`config.mk`:
```
export PLATFORM = ihp-sg13g2
export DESIGN_NAME = mfp_uart_transmitter
export DESIGN_NICKNAME = d
export VERILOG_FILES = /design/src/rtl/mfp_uart_transmitter.sv
export SDC_FILE = /design/constraint.sdc
export NUM_CORES = 1
export LEC_CHECK = 0
export BUFFER_PORTS_ARGS = -buffer_cell sg13g2_buf_1
export CORE_UTILIZATION = 60
export DETAILED_ROUTE_END_ITERATION = 10
export GPL_TIMING_DRIVEN = 1
export PLACE_DENSITY = 0.8
export SLEW_MARGIN = 15
export SYNTH_ARGS = -nofsm -noshare
export SYNTH_HDL_FRONTEND = slang
export SYNTH_SLANG_ARGS = --single-unit
```
`constraint.sdc`:
```
create_clock -name clock -period 2.15 [get_ports clock]
set_input_delay 0.1075 -clock clock [delete_from_list [all_inputs] [get_ports clock]]
set_output_delay 0.1075 -clock clock [all_outputs]
set_load 0.005 [all_outputs]
```
`src/rtl/mfp_uart_transmitter.sv`:
```
// 8N1 UART transmitter: byte FIFO feeding a registered serial TX line, LSB first.
// Latency: byte into empty FIFO while idle starts its frame one edge later; backpressure: byte_ready low only when FIFO full.

module mfp_uart_tx_fifo #(
    parameter int DEPTH_LOG2 = 4
) (
    input  logic                  clock,
    input  logic                  reset,
    input  logic                  push_vld,
    input  logic [7:0]            push_dat,
    output logic                  push_rdy,
    input  logic                  pop,
    output logic [7:0]            head_dat,
    output logic [DEPTH_LOG2:0]   count
);
    localparam int DEPTH = 1 << DEPTH_LOG2;
    localparam logic [DEPTH_LOG2:0] FULL_COUNT = (DEPTH_LOG2 + 1)'(DEPTH);

    logic [7:0]            mem_q [DEPTH];
    logic [DEPTH_LOG2-1:0] wr_ptr_q, wr_ptr_d;
    logic [DEPTH_LOG2-1:0] rd_ptr_q, rd_ptr_d;
    logic [DEPTH_LOG2:0]   count_q, count_d;
    logic                  do_push;
    logic                  do_pop;

    // Ready comes from the registered count only, so a same-cycle pop never opens a full FIFO.
    assign push_rdy = (count_q != FULL_COUNT);
    assign do_push  = push_vld & push_rdy;
    assign do_pop   = pop & (count_q != '0);
    assign head_dat = mem_q[rd_ptr_q];
    assign count    = count_q;

    always_comb begin
        wr_ptr_d = wr_ptr_q;
        rd_ptr_d = rd_ptr_q;
        count_d  = count_q;
        if (do_push) begin
            wr_ptr_d = wr_ptr_q + 1'b1;
        end
        if (do_pop) begin
            rd_ptr_d = rd_ptr_q + 1'b1;
        end
        if (do_push && !do_pop) begin
            count_d = count_q + 1'b1;
        end else if (!do_push && do_pop) begin
            count_d = count_q - 1'b1;
        end
    end

    always_ff @(posedge clock) begin
        if (reset) begin
            wr_ptr_q <= '0;
            rd_ptr_q <= '0;
            count_q  <= '0;
        end else begin
            wr_ptr_q <= wr_ptr_d;
            rd_ptr_q <= rd_ptr_d;
            count_q  <= count_d;
        end
    end

    always_ff @(posedge clock) begin
        if (!reset && do_push) begin
            mem_q[wr_ptr_q] <= push_dat;
        end
    end
endmodule

module mfp_uart_transmitter #(
    parameter int CLOCK_FREQUENCY = 50000000,
    parameter int BAUD_RATE       = 115200,
    parameter int FIFO_DEPTH_LOG2 = 4
) (
    input  logic                       clock,
    input  logic                       reset,
    input  logic [7:0]                 byte_data,
    input  logic                       byte_valid,
    output logic                       byte_ready,
    output logic                       tx,
    output logic                       busy,
    output logic [FIFO_DEPTH_LOG2:0]   fifo_count
);
    localparam int DIVIDER = CLOCK_FREQUENCY / BAUD_RATE;
    localparam int DIV_W   = (DIVIDER > 1) ? $clog2(DIVIDER) : 1;
    localparam logic [DIV_W-1:0] DIV_LAST = DIV_W'(DIVIDER - 1);

    generate
        if (DIVIDER < 2) begin : g_bad_divider
            $error("mfp_uart_transmitter: CLOCK_FREQUENCY / BAUD_RATE must be at least 2");
        end
    endgenerate

    typedef enum logic [1:0] {
        ST_IDLE  = 2'd0,
        ST_START = 2'd1,
        ST_DATA  = 2'd2,
        ST_STOP  = 2'd3
    } state_t;

    state_t           state_q, state_d;
    logic             tx_q, tx_d;
    logic [7:0]       shift_q, shift_d;
    logic [2:0]       bit_cnt_q, bit_cnt_d;
    logic [DIV_W-1:0] div_cnt_q, div_cnt_d;
    logic             pop;
    logic [7:0]       head_dat;
    logic             fifo_empty;
    logic             bit_end;

    mfp_uart_tx_fifo #(
        .DEPTH_LOG2 (FIFO_DEPTH_LOG2)
    ) u_fifo (
        .clock    (clock),
        .reset    (reset),
        .push_vld (byte_valid),
        .push_dat (byte_data),
        .push_rdy (byte_ready),
        .pop      (pop),
        .head_dat (head_dat),
        .count    (fifo_count)
    );

    assign fifo_empty = (fifo_count == '0);
    assign bit_end    = (div_cnt_q == DIV_LAST);
    assign tx         = tx_q;
    assign busy       = (state_q != ST_IDLE) | ~fifo_empty;

    always_ff @(posedge clock) begin
        if (reset) begin
            state_q   <= ST_IDLE;
            tx_q      <= 1'b1;
            shift_q   <= '0;
            bit_cnt_q <= '0;
            div_cnt_q <= '0;
        end else begin
            state_q   <= state_d;
            tx_q      <= tx_d;
            shift_q   <= shift_d;
            bit_cnt_q <= bit_cnt_d;
            div_cnt_q <= div_cnt_d;
        end
    end

    always_comb begin
        state_d = state_q;
        case (state_q)
            ST_IDLE: begin
                if (!fifo_empty) begin
                    state_d = ST_START;
                end
            end
            ST_START: begin
                if (bit_end) begin
                    state_d = ST_DATA;
                end
            end
            ST_DATA: begin
                if (bit_end && (bit_cnt_q == 3'd7)) begin
                    state_d = ST_STOP;
                end
            end
            ST_STOP: begin
                if (bit_end) begin
                    state_d = fifo_empty ? ST_IDLE : ST_START;
                end
            end
            default: state_d = ST_IDLE;
        endcase
    end

    always_comb begin
        tx_d      = tx_q;
        shift_d   = shift_q;
        bit_cnt_d = bit_cnt_q;
        div_cnt_d = div_cnt_q + 1'b1;
        pop       = 1'b0;
        case (state_q)
            ST_IDLE: begin
                div_cnt_d = '0;
                tx_d      = 1'b1;
                if (!fifo_empty) begin
                    pop     = 1'b1;
                    shift_d = head_dat;
                    tx_d    = 1'b0;
                end
            end
            ST_START: begin
                if (bit_end) begin
                    tx_d      = shift_q[0];
                    bit_cnt_d = '0;
                    div_cnt_d = '0;
                end
            end
            ST_DATA: begin
                if (bit_end) begin
                    div_cnt_d = '0;
                    if (bit_cnt_q == 3'd7) begin
                        tx_d = 1'b1;
                    end else begin
                        shift_d   = shift_q >> 1;
                        tx_d      = shift_q[1];
                        bit_cnt_d = bit_cnt_q + 1'b1;
                    end
                end
            end
            ST_STOP: begin
                tx_d = 1'b1;
                if (bit_end) begin
                    div_cnt_d = '0;
                    // Chain straight into the next start bit so back-to-back frames have no idle gap.
                    if (!fifo_empty) begin
                        pop     = 1'b1;
                        shift_d = head_dat;
                        tx_d    = 1'b0;
                    end
                end
            end
            default: begin
                div_cnt_d = '0;
                tx_d      = 1'b1;
            end
        endcase
    end
endmodule

```
`ihp-sg13g2_excerpts/config.mk`:
```
# From ihp-sg13g2/config.mk (excerpt)
# The design's config.mk overrides what is set with ?=.
export DONT_USE_CELLS += \
sg13g2_lgcp_1 \
sg13g2_sighold \
sg13g2_slgcp_1 \
sg13g2_dfrbp_2
export IO_PLACER_V ?= Metal2
export IO_PLACER_H ?= Metal3
export CORE_MARGIN ?= 17.5
export PLACE_DENSITY ?= 0.65
export MIN_ROUTING_LAYER    ?= Metal2
export MAX_ROUTING_LAYER    ?= Metal5
```
`ihp-sg13g2_excerpts/tech.lef`:
```
# From ihp-sg13g2/lef/sg13g2_tech.lef (excerpt)
LAYER Metal1
  TYPE ROUTING ;
  DIRECTION HORIZONTAL ;
  PITCH 0.42 ;
  WIDTH 0.16 ;
END Metal1
LAYER Metal2
  TYPE ROUTING ;
  DIRECTION VERTICAL ;
  PITCH 0.48 ;
  WIDTH 0.20 ;
END Metal2
LAYER Metal3
  TYPE ROUTING ;
  DIRECTION HORIZONTAL ;
  PITCH 0.42 ;
  WIDTH 0.20 ;
END Metal3
LAYER Metal4
  TYPE ROUTING ;
  DIRECTION VERTICAL ;
  PITCH 0.48 ;
  WIDTH 0.20 ;
END Metal4
LAYER Metal5
  TYPE ROUTING ;
  DIRECTION HORIZONTAL ;
  PITCH 0.42 ;
  WIDTH 0.20 ;
END Metal5
# From ihp-sg13g2/lef/sg13g2_stdcell.lef (excerpt)
SITE CoreSite
  CLASS CORE ;
  SIZE 0.48 BY 3.78 ;
END CoreSite
```
`ihp-sg13g2_excerpts/setRC.tcl`:
```
# From ihp-sg13g2/setRC.tcl (excerpt)
# Resistance in kohm and capacitance in pF, per um of wire. Final timing uses extracted values instead.
set_layer_rc -layer Metal2 -resistance 2.53519E-03 -capacitance 1.69121E-04
set_layer_rc -layer Metal3 -resistance 1.54329E-03 -capacitance 1.82832E-04
set_layer_rc -layer Metal4 -resistance 6.31424E-04 -capacitance 1.66454E-04
set_layer_rc -layer Metal5 -resistance 6.84051E-04 -capacitance 8.57431E-05
set_wire_rc -signal -resistance 2.07259E-03 -capacitance 1.73072E-04
set_wire_rc -clock -resistance 2.48603E-03 -capacitance 1.44812E-04
```
`ihp-sg13g2_excerpts/cells.lib`:
```
/* Parts of the Liberty data used for synthesis and timing (excerpt, values as in the source). It
   holds, for a selection of cell families, the type with the most total area after synthesis of the
   first run. Some cells of the worst setup path after synthesis of the first run are included.
   Delay tables are given for some arcs of that path, cut to the rows and columns near its slews and
   loads. Where several tables fit an arc's edges, the slowest sets its delay; tables that set no
   delay on this path are left out. Further tables are examples, with their first few index points
   only. Other cells, attributes and tables are omitted. */
/* ihp-sg13g2/lib/sg13g2_stdcell_typ_1p20V_25C.lib */
library (sg13g2_stdcell_typ_1p20V_25C) {
  delay_model : table_lookup;
  capacitive_load_unit (1,pf);
  leakage_power_unit : "1pW";
  time_unit : "1ns";
  voltage_unit : "1V";
  nom_temperature : 25;
  nom_voltage : 1.2;
  operating_conditions (sg13g2_stdcell_typ_1p20V_25C) {
    process : 1;
    temperature : 25;
    voltage : 1.2;
  }
  lu_table_template (TIMING_DELAY_7x7ds1) {
    variable_1 : input_net_transition;
    variable_2 : total_output_net_capacitance;
  }
  power_lut_template (passive_POWER_7x1ds1) {
    variable_1 : input_transition_time;
  }
  cell (sg13g2_buf_1) {
    area : 7.2576;
    cell_leakage_power : 110.317;
    pin (X) {
      direction : "output";
      function : "A";
    }
    pin (A) {
      direction : "input";
      capacitance : 0.00226339;
      rise_capacitance : 0.00229273;
      fall_capacitance : 0.00223405;
    }
  }
  cell (sg13g2_buf_2) {
    area : 9.072;
    pin (X) {
      direction : "output";
      function : "A";
      timing () {
        related_pin : "A";
        timing_sense : positive_unate;
        timing_type : combinational;
        cell_rise (TIMING_DELAY_7x7ds1) {
          index_1 ("0.0186, 0.0966");
          index_2 ("0.001, 0.0468, 0.078");
          values ( \
            "0.0560683, 0.126202, 0.169967", \
            "0.0935084, 0.164723, 0.20844" \
          );
        }
      }
    }
    pin (A) {
      direction : "input";
      capacitance : 0.00261926;
      rise_capacitance : 0.002663;
      fall_capacitance : 0.00257552;
    }
  }
  cell (sg13g2_dfrbpq_1) {
    area : 48.9888;
    cell_leakage_power : 510.516;
    pin (Q) {
      direction : "output";
      function : "IQ";
    }
    pin (CLK) {
      direction : "input";
      capacitance : 0.00276968;
      rise_capacitance : 0.00296935;
      fall_capacitance : 0.00253673;
      internal_power () {
        rise_power (passive_POWER_7x1ds1) {
          index_1 ("0.0186, 0.0966, 0.174");
          values ( \
            "0.0110468, 0.0106605, 0.0106869" \
          );
        }
      }
    }
    pin (D) {
      direction : "input";
      capacitance : 0.00141962;
      rise_capacitance : 0.00140953;
      fall_capacitance : 0.00142972;
    }
    pin (RESET_B) {
      direction : "input";
      capacitance : 0.00508666;
      rise_capacitance : 0.00509659;
      fall_capacitance : 0.00507838;
    }
    ff (IQ,IQN) {
      clear : "RESET_B'";
      clocked_on : "CLK";
      next_state : "D";
    }
  }
  cell (sg13g2_mux2_1) {
    area : 18.144;
    cell_leakage_power : 246.339;
    pin (X) {
      direction : "output";
      function : "(!S*A0)+(S*A1)";
      timing () {
        related_pin : "S";
        timing_sense : negative_unate;
        timing_type : combinational;
        when : "(A0 * !A1)";
        cell_fall (TIMING_DELAY_7x7ds1) {
          index_1 ("0.0186, 0.0966, 0.174");
          index_2 ("0.001, 0.0234");
          values ( \
            "0.138607, 0.204684", \
            "0.171992, 0.237997", \
            "0.193266, 0.259153" \
          );
        }
      }
    }
    pin (A0) {
      direction : "input";
      capacitance : 0.00278055;
      rise_capacitance : 0.00282301;
      fall_capacitance : 0.00273808;
    }
    pin (A1) {
      direction : "input";
      capacitance : 0.00288461;
      rise_capacitance : 0.0029269;
      fall_capacitance : 0.00284232;
    }
    pin (S) {
      direction : "input";
      capacitance : 0.00505031;
      rise_capacitance : 0.00509659;
      fall_capacitance : 0.00500403;
    }
  }
  cell (sg13g2_nand2_1) {
    area : 7.2576;
    pin (Y) {
      direction : "output";
      function : "!(A*B)";
      timing () {
        related_pin : "A";
        timing_sense : negative_unate;
        timing_type : combinational;
        cell_rise (TIMING_DELAY_7x7ds1) {
          index_1 ("0.0186, 0.0966, 0.174");
          index_2 ("0.001, 0.0234");
          values ( \
            "0.022718, 0.0868603", \
            "0.0437056, 0.129513", \
            "0.0541793, 0.163308" \
          );
        }
      }
    }
    pin (A) {
      direction : "input";
      capacitance : 0.00288593;
      rise_capacitance : 0.00292764;
      fall_capacitance : 0.00284422;
    }
    pin (B) {
      direction : "input";
      capacitance : 0.00297812;
      rise_capacitance : 0.00309603;
      fall_capacitance : 0.0028602;
    }
  }
  cell (sg13g2_nor4_1) {
    area : 10.8864;
    pin (Y) {
      direction : "output";
      function : "!(A+B+C+D)";
      timing () {
        related_pin : "D";
        timing_sense : negative_unate;
        timing_type : combinational;
        cell_fall (TIMING_DELAY_7x7ds1) {
          index_1 ("0.0186, 0.0966");
          index_2 ("0.001, 0.0234, 0.039");
          values ( \
            "0.0254532, 0.076734, 0.11138", \
            "0.0511428, 0.123533, 0.160909" \
          );
        }
      }
    }
    pin (A) {
      direction : "input";
      capacitance : 0.00298675;
      rise_capacitance : 0.0029524;
      fall_capacitance : 0.00302109;
    }
    pin (B) {
      direction : "input";
      capacitance : 0.003003;
      rise_capacitance : 0.00299387;
      fall_capacitance : 0.00301212;
    }
    pin (C) {
      direction : "input";
      capacitance : 0.00297233;
      rise_capacitance : 0.00298617;
      fall_capacitance : 0.00295848;
    }
    pin (D) {
      direction : "input";
      capacitance : 0.00283259;
      rise_capacitance : 0.00292446;
      fall_capacitance : 0.00274073;
    }
  }
}
```
Word level (Yosys, flattened, before mapping)

Memories as Yosys holds them, arrays and structs flattened. A register that Yosys moved wholly into a read port is not among the register bits.
Cells that the tools add are included.

Reduce and logical (&&, ||, !) cells: 19
Bitwise logic cells: 4
$add $sub $neg: 6
Multiplexer cells: 32
Equal/unequal tests: 12

Operators by type and width:

| kind                  | number |
|---|---|
| $mux W8               | 4 |
| $pmux W8 S3           | 1 |
| $pmux W9 S2           | 1 |
| $ne A2 B2 Y1 const B  | 6 |
| $reduce_and A4 Y1     | 3 |
| $mux W1               | 10 |
| $mux W5               | 2 |
| $add A9 B1 Y9 const B | 1 |
| $eq A9 B9 Y1 const B  | 1 |
| $mux W3               | 3 |
| $mux W9               | 1 |
| $add A4 B1 Y4 const B | 2 |
| $mux W2               | 4 |
| $mux W4               | 2 |
| $pmux W2 S4           | 1 |
| $pmux W3 S2           | 1 |
| $reduce_bool A2 Y1    | 3 |
| $add A5 B1 Y5 const B | 1 |
| $logic_not A5 Y1      | 1 |
| $ne A5 B5 Y1 const B  | 1 |
| $reduce_bool A5 Y1    | 1 |
| $sub A5 B1 Y5 const B | 1 |
| $eq A2 B2 Y1 const B  | 2 |
| $logic_and A1 B1 Y1   | 4 |
| other kinds (13)      | 16 |

Memories: 1
Output and inout bits: 8
Input port bits: 11
Register bits after elaboration: 36
Bits in writable memories: 128
Word-level logic and storage cells: 82

Memory list:

| memory       | depth | bits a word | read ports | clocked after memory_dff | write ports | RTL line | text |
|---|---|---|---|---|---|---|---|
| u_fifo.mem_q | 16    | 8           | 1          | 1                        | 1           | 19       | `logic [7:0] mem_q [DEPTH];` |

Depth between registers and ports, before layout

Gate-level depths: netlist of the first run.

Depth in word-level cells: 8
Depth in mapped cells: 8
Depth with buffers taken out: 5

Cells and area by module

From an unflattened synthesis of the first run, not the netlist that was laid out.

Cell total of the unflattened synthesis: 639
Area total of the unflattened synthesis: 14902.8 um^2

By module, submodules not included:

| module               | seq. area each (um^2) | cells an instance | area an instance (um^2) | times used |
|---|---|---|---|---|
| mfp_uart_tx_fifo     | 7103.4                | 484               | 12467.9                 | 1 |
| mfp_uart_transmitter | 1126.7                | 155               | 2434.9                  | 1 |

Worst setup path before layout of the first run

Ideal clock, no wire load.

Kind: reg2reg
From: reg u_fifo.count_q[0] (netlist: u_fifo.count[0])
To: mem u_fifo.mem_q[10][7]
Path slack: 0.850 ns
Arrival: 1.178 ns
Buffers on the path: 3
Stages on the path, launching flop included: 9
Path through: dfrbpq_1 -> buf_8 -> nor4_2 -> a21o_1 -> buf_4 -> nor4_1 -> nand2_1 -> buf_2 -> mux2_1

Word-level cells in the longest chain between the ends: 5

Ends and longest elaborated chain:

| item                          | RTL line | text |
|---|---|---|
| from (decl)                   | 22       | `logic [DEPTH_LOG2:0] count_q, count_d;` |
| from (signal assigned)        | 58       | `count_q <= count_d;` |
| $ne A5 B5 Y1                  | 27       | `assign push_rdy = (count_q != FULL_COUNT);` |
| $and A1 B1 Y1                 | 28       | `assign do_push = push_vld & push_rdy;` |
| $logic_and A1 B1 Y1           | 63       | `if (!reset && do_push) begin` |
| $mux W1                       | 63       |  |
| $mux W1 (implied by the code) | 64       | `mem_q[wr_ptr_q] <= push_dat;` |
| to (decl)                     | 19       |  |

Every way passes these cells.

Worst setup path after layout of the first run

From: reg u_fifo.count_q[0] (netlist: u_fifo.count[0])
To: mem u_fifo.mem_q[4][5]

Same word-level chain as after synthesis.

Cells and area after synthesis of the first run, for the excerpt's cell types

Cells by type:

| library cell     | number | total area (um^2) |
|---|---|---|
| dfrbpq_1         | 168    | 8230.1 |
| mux2_1           | 135    | 2449.4 |
| buf_1            | 39     | 283.0 |
| buf_2            | 14     | 127.0 |
| nand2_1          | 17     | 123.4 |
| nor4_1           | 3      | 32.7 |
| other types (27) | 251    | 3481.1 |
| total            | 627    | 14726.7 |

Worst setup path after synthesis of the first run, arc by arc

Ideal clock, no wire load.

Kind: reg2reg
Launch clock arrival: 0.0000 ns

Arcs:

| library cell | arc      | edge in and out | slew at the input (ns) | output load (pF) | arc delay (ns) | arrival at the output (ns) |
|---|---|---|---|---|---|---|
| dfrbpq_1     | CLK to Q | rise to fall    | 0.0000                 | 0.0134           | 0.1757         | 0.1757 |
| buf_8        | A to X   | fall to fall    | 0.0501                 | 0.0258           | 0.0868         | 0.2626 |
| nor4_2       | A to Y   | fall to rise    | 0.0263                 | 0.0237           | 0.2502         | 0.5128 |
| a21o_1       | A2 to X  | rise to rise    | 0.2589                 | 0.0039           | 0.1715         | 0.6843 |
| buf_4        | A to X   | rise to rise    | 0.0362                 | 0.0231           | 0.0984         | 0.7827 |
| nor4_1       | D to Y   | rise to fall    | 0.0407                 | 0.0114           | 0.0594         | 0.8421 |
| nand2_1      | A to Y   | fall to rise    | 0.0657                 | 0.0027           | 0.0411         | 0.8832 |
| buf_2        | A to X   | rise to rise    | 0.0310                 | 0.0408           | 0.1231         | 1.0063 |
| mux2_1       | S to X   | rise to fall    | 0.0925                 | 0.0014           | 0.1715         | 1.1778 |

Arrival: 1.1778 ns
Data required time: 2.0278 ns
Path slack: 0.8500 ns

==> results of run 1 <==
timing repair:
action | 4_1_cts | 5_1_grt
hold buffers | 5 | 1
resized for setup | 0 | 0
hold endpoints to repair | 16 | 1
where the power goes:
part	internal, mW	switching, mW
Clock	2.22	1.02
Sequential	4.71	0.174
Combinational	0.607	0.622
Total	7.53	1.82
stage by stage:
stage / worst slack, ps / utilization (%) / cell area, sq um / cells
final: 204.7 / 72.36 / 17490 / 861
after global routing: 93.59 / 72.36 / 17490 / 861
after floorplan: 850.0 / - / 15940 / 794
after global placement: 278.0 / 65.55 / 15850 / 798
after detailed placement: 232.5 / 65.55 / 15850 / 798
after CTS: 146.4 / 72.29 / 17480 / 860
synthesized netlist by cell type (all sizes together) (8+ instances only):
cell,number
a21o,10
a21oi,21
a221oi,9
a22oi,20
buf,65
dfrbpq,168
inv,16
mux2,135
mux4,32
nand2,18
nand3,15
nand4,8
nor2,35
nor2b,15
nor3,9
o21ai,10
critical path: stages (launching register included):
cell and delay, ps:
dfrbpq_1 260, nor4_2 130, a21o_1 160, nor4_1 930, mux2_1 330
logic make-up after synthesis:
logic type	Yosys count	share of synthesized area, %
muxes	167	24.91
xor gates and xnor gates	14	1.380
other	1	0.04928
buffers and inverters	81	4.953
and+or+nand+nor	126	7.651
DFF	168	55.89
AOI/OAI and AO/OA	70	5.169
state kept, by name, summed over array words and instances (netlist names), named ones only:
register         flops
bit_cnt_q            3
div_cnt_q            9
shift_q              8
state_q              2
tx                   1
u_fifo.count         5
u_fifo.mem_q       128
u_fifo.rd_ptr_q      4
u_fifo.wr_ptr_q      4
per-layer routing:
layer	vias up	track usage, %	routed length [microns]
Metal5	-	0	19
Metal4	4	0.5590	1086
Metal3	168	13.67	10310
Metal2	2455	24.51	13520
Metal1	2714	-	-
how the worst min path moves through the flow:
stage,start,endpoint,slack [ps]
after floorplan,u_fifo.count[4]$_SDFFE_PP0P_,fifo_count[4],270
after global placement,shift_q[7]$_SDFFE_PP0P_,shift_q[7]$_SDFFE_PP0P_,290
after detailed placement,shift_q[7]$_SDFFE_PP0P_,shift_q[7]$_SDFFE_PP0P_,300
after CTS,byte_data[6],u_fifo.mem_q[1][6]$_DFFE_PP_,5
after global routing,reset,bit_cnt_q[2]$_SDFFE_PP0P_,100
final,reset,state_q[0]$_SDFFE_PP0P_,110
final cells by class:
cell class                 instances  area, sq um  area share [%]
sequential                       168         8230           47.04
multi-input combinational        377         5761           32.93
clock buffer                      49         1504           8.598
tie                              168         1219           6.970
timing repair buffer              75        649.6           3.713
inverter                          16        87.09          0.4978
clock inverter                     8        43.55          0.2489
==> results.cfg, run 1 <==
[setup_path]
r2r-end = u_fifo.mem_q[4][5]$_DFFE_PP_
crit_end = u_fifo.mem_q[4][5]$_DFFE_PP_
end_kind = flop
start_kind = flop
required_ps = 2400
r2r_start = u_fifo.count[0]$_SDFFE_PP0P_
ff2ff_path_depth = 4
rrSetupSlack_ps = 200
crit_start = u_fifo.count[0]$_SDFFE_PP0P_
worstSetupPathType = flop to flop
arrival_ps = 2190
cp_max_fo = 8

[finish]
area_delta_synth_final_pct = 18.79
n_antenna_cell = 0
num-fill-cells = 962
layout-drive-gt1-share_pct = 6.504
final_cell_mix = dfrbpq_1, tiehi, mux2_1
nNetsFinal = 866

[sta]
fin_crit_ps = 1945
slew_violations = 0
fin_crit_sh_pct = 90.48
setup_viol_count_final = 0
whs_ps = 109.4
totalNegativeSetupSlack_ps = 0
hold_violations = 0
rsz0062_at_grt = false
max_freq_mhz = 514.1
worst_clock_skew_ps = 9.492
tightest_slew_ps = 1193
drv_fanout = 1
max_slew_margin_pct = 52.41

[hold_path]
hold_depth = 3
hp-class = primary input to flop

[clock_tree]
cts_max_path_buffers = 3
clkTransAtPathRegs_ps = 30
cts_sinks = 168
post-cts-setup-buffer-count = 0
h-tree-depth = 5
insertion_delay_ps = 380
tritoncts = done
ctsRootBufferMaster = buf_8
cts_buffers = 49

[floorplan]
placementRows = 41
die_y_microns = 191.7
dieArea_sq_um = 36740
io-pin-count = 19
n_tap_cell = 0
start_util_pct = 60.92
fp.dieW_microns = 191.7
core_sq_um = 24180

[flow_run]
max_cap_viol_count = 0

[route]
first_pass_iters = 6
wire_per_inst_microns = 28.95
via_count = 5341
drc = 0
finalWirelength_microns = 24930
drtIter0Drc = 367
drtAntennaViolNets = 0
viasPerCell = 6.203

[yosys]
synth-main-ff-cell = dfrbpq_1
syn-instance-count = 627
syn_area_per_cell_sq_um = 23.49
yosysUniqueCellTypes = 33
ys_warn_count = 1
ys_seq_area_share_pct = 55.89
ys_top_cells_by_area = dfrbpq_1, mux2_1, mux4_1, buf_1, nor2_1
synth_seq_cells = 168
synth_top_area_share_pct = 55.89
netlist_area_sq_um = 14730
synth_top_area_cell = dfrbpq_1

[power]
power_mw = 9.348
ir_worst_vdd_uv = 7779
power_density_nw_per_um2 = 534.3
p_leak_nw = 544.7

[global_routing]
grtUsageTotal_pct = 9.378
globalRouteOverflowTotal = 0
antenna_found_initial = 0
grt_pass1_wl_microns = 39170
grt_pass1_vias = 5748
grt_max_degree = 17

[place]
port_buffers = 18
routabilityCongestion = 0.4636
place_hpwl_microns = 17810

[outcome]
violations = fanout limit
status = finished, violations left
Power figures use the tool's default switching activity.
==> run 2: changes to the inputs <==
--- a/config.mk
+++ b/config.mk
@@ -7,9 +7,11 @@
 export LEC_CHECK = 0
 export BUFFER_PORTS_ARGS = -buffer_cell sg13g2_buf_1
 export CORE_UTILIZATION = 60
+export CTS_CLUSTER_DIAMETER = 150
 export DETAILED_ROUTE_END_ITERATION = 10
 export GPL_TIMING_DRIVEN = 1
 export PLACE_DENSITY = 0.8
+export SETUP_SLACK_MARGIN = 0.4
 export SLEW_MARGIN = 15
 export SYNTH_ARGS = -nofsm -noshare
 export SYNTH_HDL_FRONTEND = slang
==> run 2 against run 1 <==
Compared with the run above: clock skew is 0.93 ps higher; the flow still finishes with violations (fanout limit); critical path depth increased by 3; via count is 1.9% higher; first-iteration DRC count down 8.2%.
==> results.cfg, run 2 (synthesized netlist as in run 1, its figures left out) <==
[setup_path]
crit_buf_inv = 2
required_ps = 2400
cp_max_fo = 8
worstSetupPathType = flop to flop
start_kind = flop
critPathTopFamily = simple AND/OR/NAND/NOR gates
arrival_ps = 1900
crit_chain = nor4_2 > a21o_1 > buf_1 > nor4_2 > nand2b_1 > buf_4 > mux2_1
rrSetupSlack_ps = 500
r2r_start = u_fifo.count[0]$_SDFFE_PP0P_
crit_top_cell = nor4_2
cpPeakStageDelay_ps = 330
ff2ff_path_depth = 7
end_kind = flop
r2r-end = u_fifo.mem_q[11][5]$_DFFE_PP_
slowest_stage = nor4_2

[hold_path]
hold_depth = 3
min-delay-start = reset
hp-class = primary input to flop
whs_endpoint = state_q[0]$_SDFFE_PP0P_

[route]
via_count = 5444
viasPerCell = 6.250
drtIter0Drc = 337
wire_per_inst_microns = 28.94
finalWirelength_microns = 25210
wl_metal2_microns = 13600
drtAntennaViolNets = 0
wl_metal3_microns = 10260
first_pass_iters = 5
dr_wl_metal4_microns = 1316
drc = 0

[finish]
num-fill-cells = 936
regArea_sq_um = 8230
final_cell_mix = dfrbpq_1, tiehi, mux2_1
top_regs = u_fifo.mem_q (128), div_cnt_q (9), shift_q (8)
nNetsFinal = 876
fin_util_pct = 73.19
multi_input_area_sq_um = 5819
largest_register_ff_count = 128
largest-register = u_fifo.mem_q
fin_cells = 871
area_delta_synth_final_pct = 20.14
final_area_sq_um = 17690
layout-drive-gt1-share_pct = 8.496
n_antenna_cell = 0

[floorplan]
fp.dieW_microns = 191.7
placementRows = 41
io-pin-count = 19
n_tap_cell = 0
start_util_pct = 60.92
die_y_microns = 191.7
dieArea_sq_um = 36740
core_sq_um = 24180

[power]
power_mw = 9.357
power_density_nw_per_um2 = 528.8
p_leak_nw = 538.0
ir_worst_vdd_uv = 7586

[outcome]
status = finished, violations left
violations = fanout limit

[sta]
max_slew_margin_pct = 76.13
setup_ws_ps = 502.9
whs_ps = 120.3
slew_violations = 0
max_freq_mhz = 607.1
hold_violations = 0
fin_crit_sh_pct = 76.61
fin_crit_ps = 1647
totalNegativeSetupSlack_ps = 0
setup_viol_count_final = 0
rsz0062_at_grt = false
worst_clock_skew_ps = 10.43
tightest_slew_ps = 598.4
drv_fanout = 1

[global_routing]
grt_pass1_vias = 5761
grt_max_degree = 17
grtUsageTotal_pct = 9.418
globalRouteOverflowTotal = 0
antenna_found_initial = 0
grt_pass1_wl_microns = 39330

[clock_tree]
ctsRootBufferMaster = buf_8
clkTransAtPathRegs_ps = 30
cts_buffers = 49
cts_max_path_buffers = 3
h-tree-depth = 5
insertion_delay_ps = 380
tritoncts = done
cts_sinks = 168

[place]
port_buffers = 18
dpl.cell_count = 798
place_ws_ps = 232.5
routabilityCongestion = 0.4636
place_hpwl_microns = 17810
placed_area_sq_um = 15850

[flow_run]
max_cap_viol_count = 0
==> run 2: changes by cell type in the layout (fill, tap and decap cells not counted), moves of 2 or more <==
cell,previous run,this run
nand2_1,17,14
nand2_2,1,4
buf_4,0,7
nor4_1,3,1
nor3_2,0,3
nor4_2,1,3
nor3_1,9,6
==> run 2: worst max-delay path by stage <==
stage	startpoint	endpoint	slack, ps	cells past startpoint
2_1_floorplan	u_fifo.count[0]$_SDFFE_PP0P_	u_fifo.mem_q[10][7]$_DFFE_PP_	850	8
3_3_place_gp	u_fifo.count[0]$_SDFFE_PP0P_	u_fifo.mem_q[5][2]$_DFFE_PP_	280	5
3_5_place_dp	u_fifo.count[0]$_SDFFE_PP0P_	u_fifo.mem_q[5][1]$_DFFE_PP_	230	5
4_1_cts	u_fifo.count[0]$_SDFFE_PP0P_	u_fifo.mem_q[13][4]$_DFFE_PP_	450	6
5_1_grt	u_fifo.count[1]$_SDFFE_PP0P_	u_fifo.mem_q[7][4]$_DFFE_PP_	400	7
6_report	u_fifo.count[0]$_SDFFE_PP0P_	u_fifo.mem_q[11][5]$_DFFE_PP_	500	7
==> run 2: cell type report <==
cell class	instances	share of cell area, %
flip-flops and latches	168	46.51
tie cells	168	6.891
clock inverters	8	0.2461
clock buffers	49	8.501
multi-input cells	377	32.89
repair buffers	85	4.471
inverters	16	0.4922
==> run 2: timing repair <==
action                                  CTS  global route
hold endpoints to repair                 16             1
endpoints found under the setup margin   56            45
pin swaps                                 1             6
setup buffers                             2             8
hold buffers                              5             1
gates resized for setup                   7             2
==> run 2: worst reg2reg max path, delay by kind of cell, from the launching register on <==
kind | cells | stage delay, ps
simple gates | 3 | 550
buf+inv | 2 | 330
flops | 1 | 240
compound gates | 1 | 230
mux | 1 | 170
==> run 2: where the power goes <==
group	switching, mW	internal, mW	total, mW
Sequential	0.175	4.71	4.88
Combinational	0.628	0.609	1.24
Clock	1.02	2.22	3.24
Total	1.82	7.53	9.36
==> run 2: metal layers <==
layer,share of wire [%],up-vias,track usage [%]
Metal2,54,2517,24.74
Metal5,0.15,-,0
Metal1,-,2735,-
Metal4,5.2,2,0.4739
Metal3,41,190,13.70
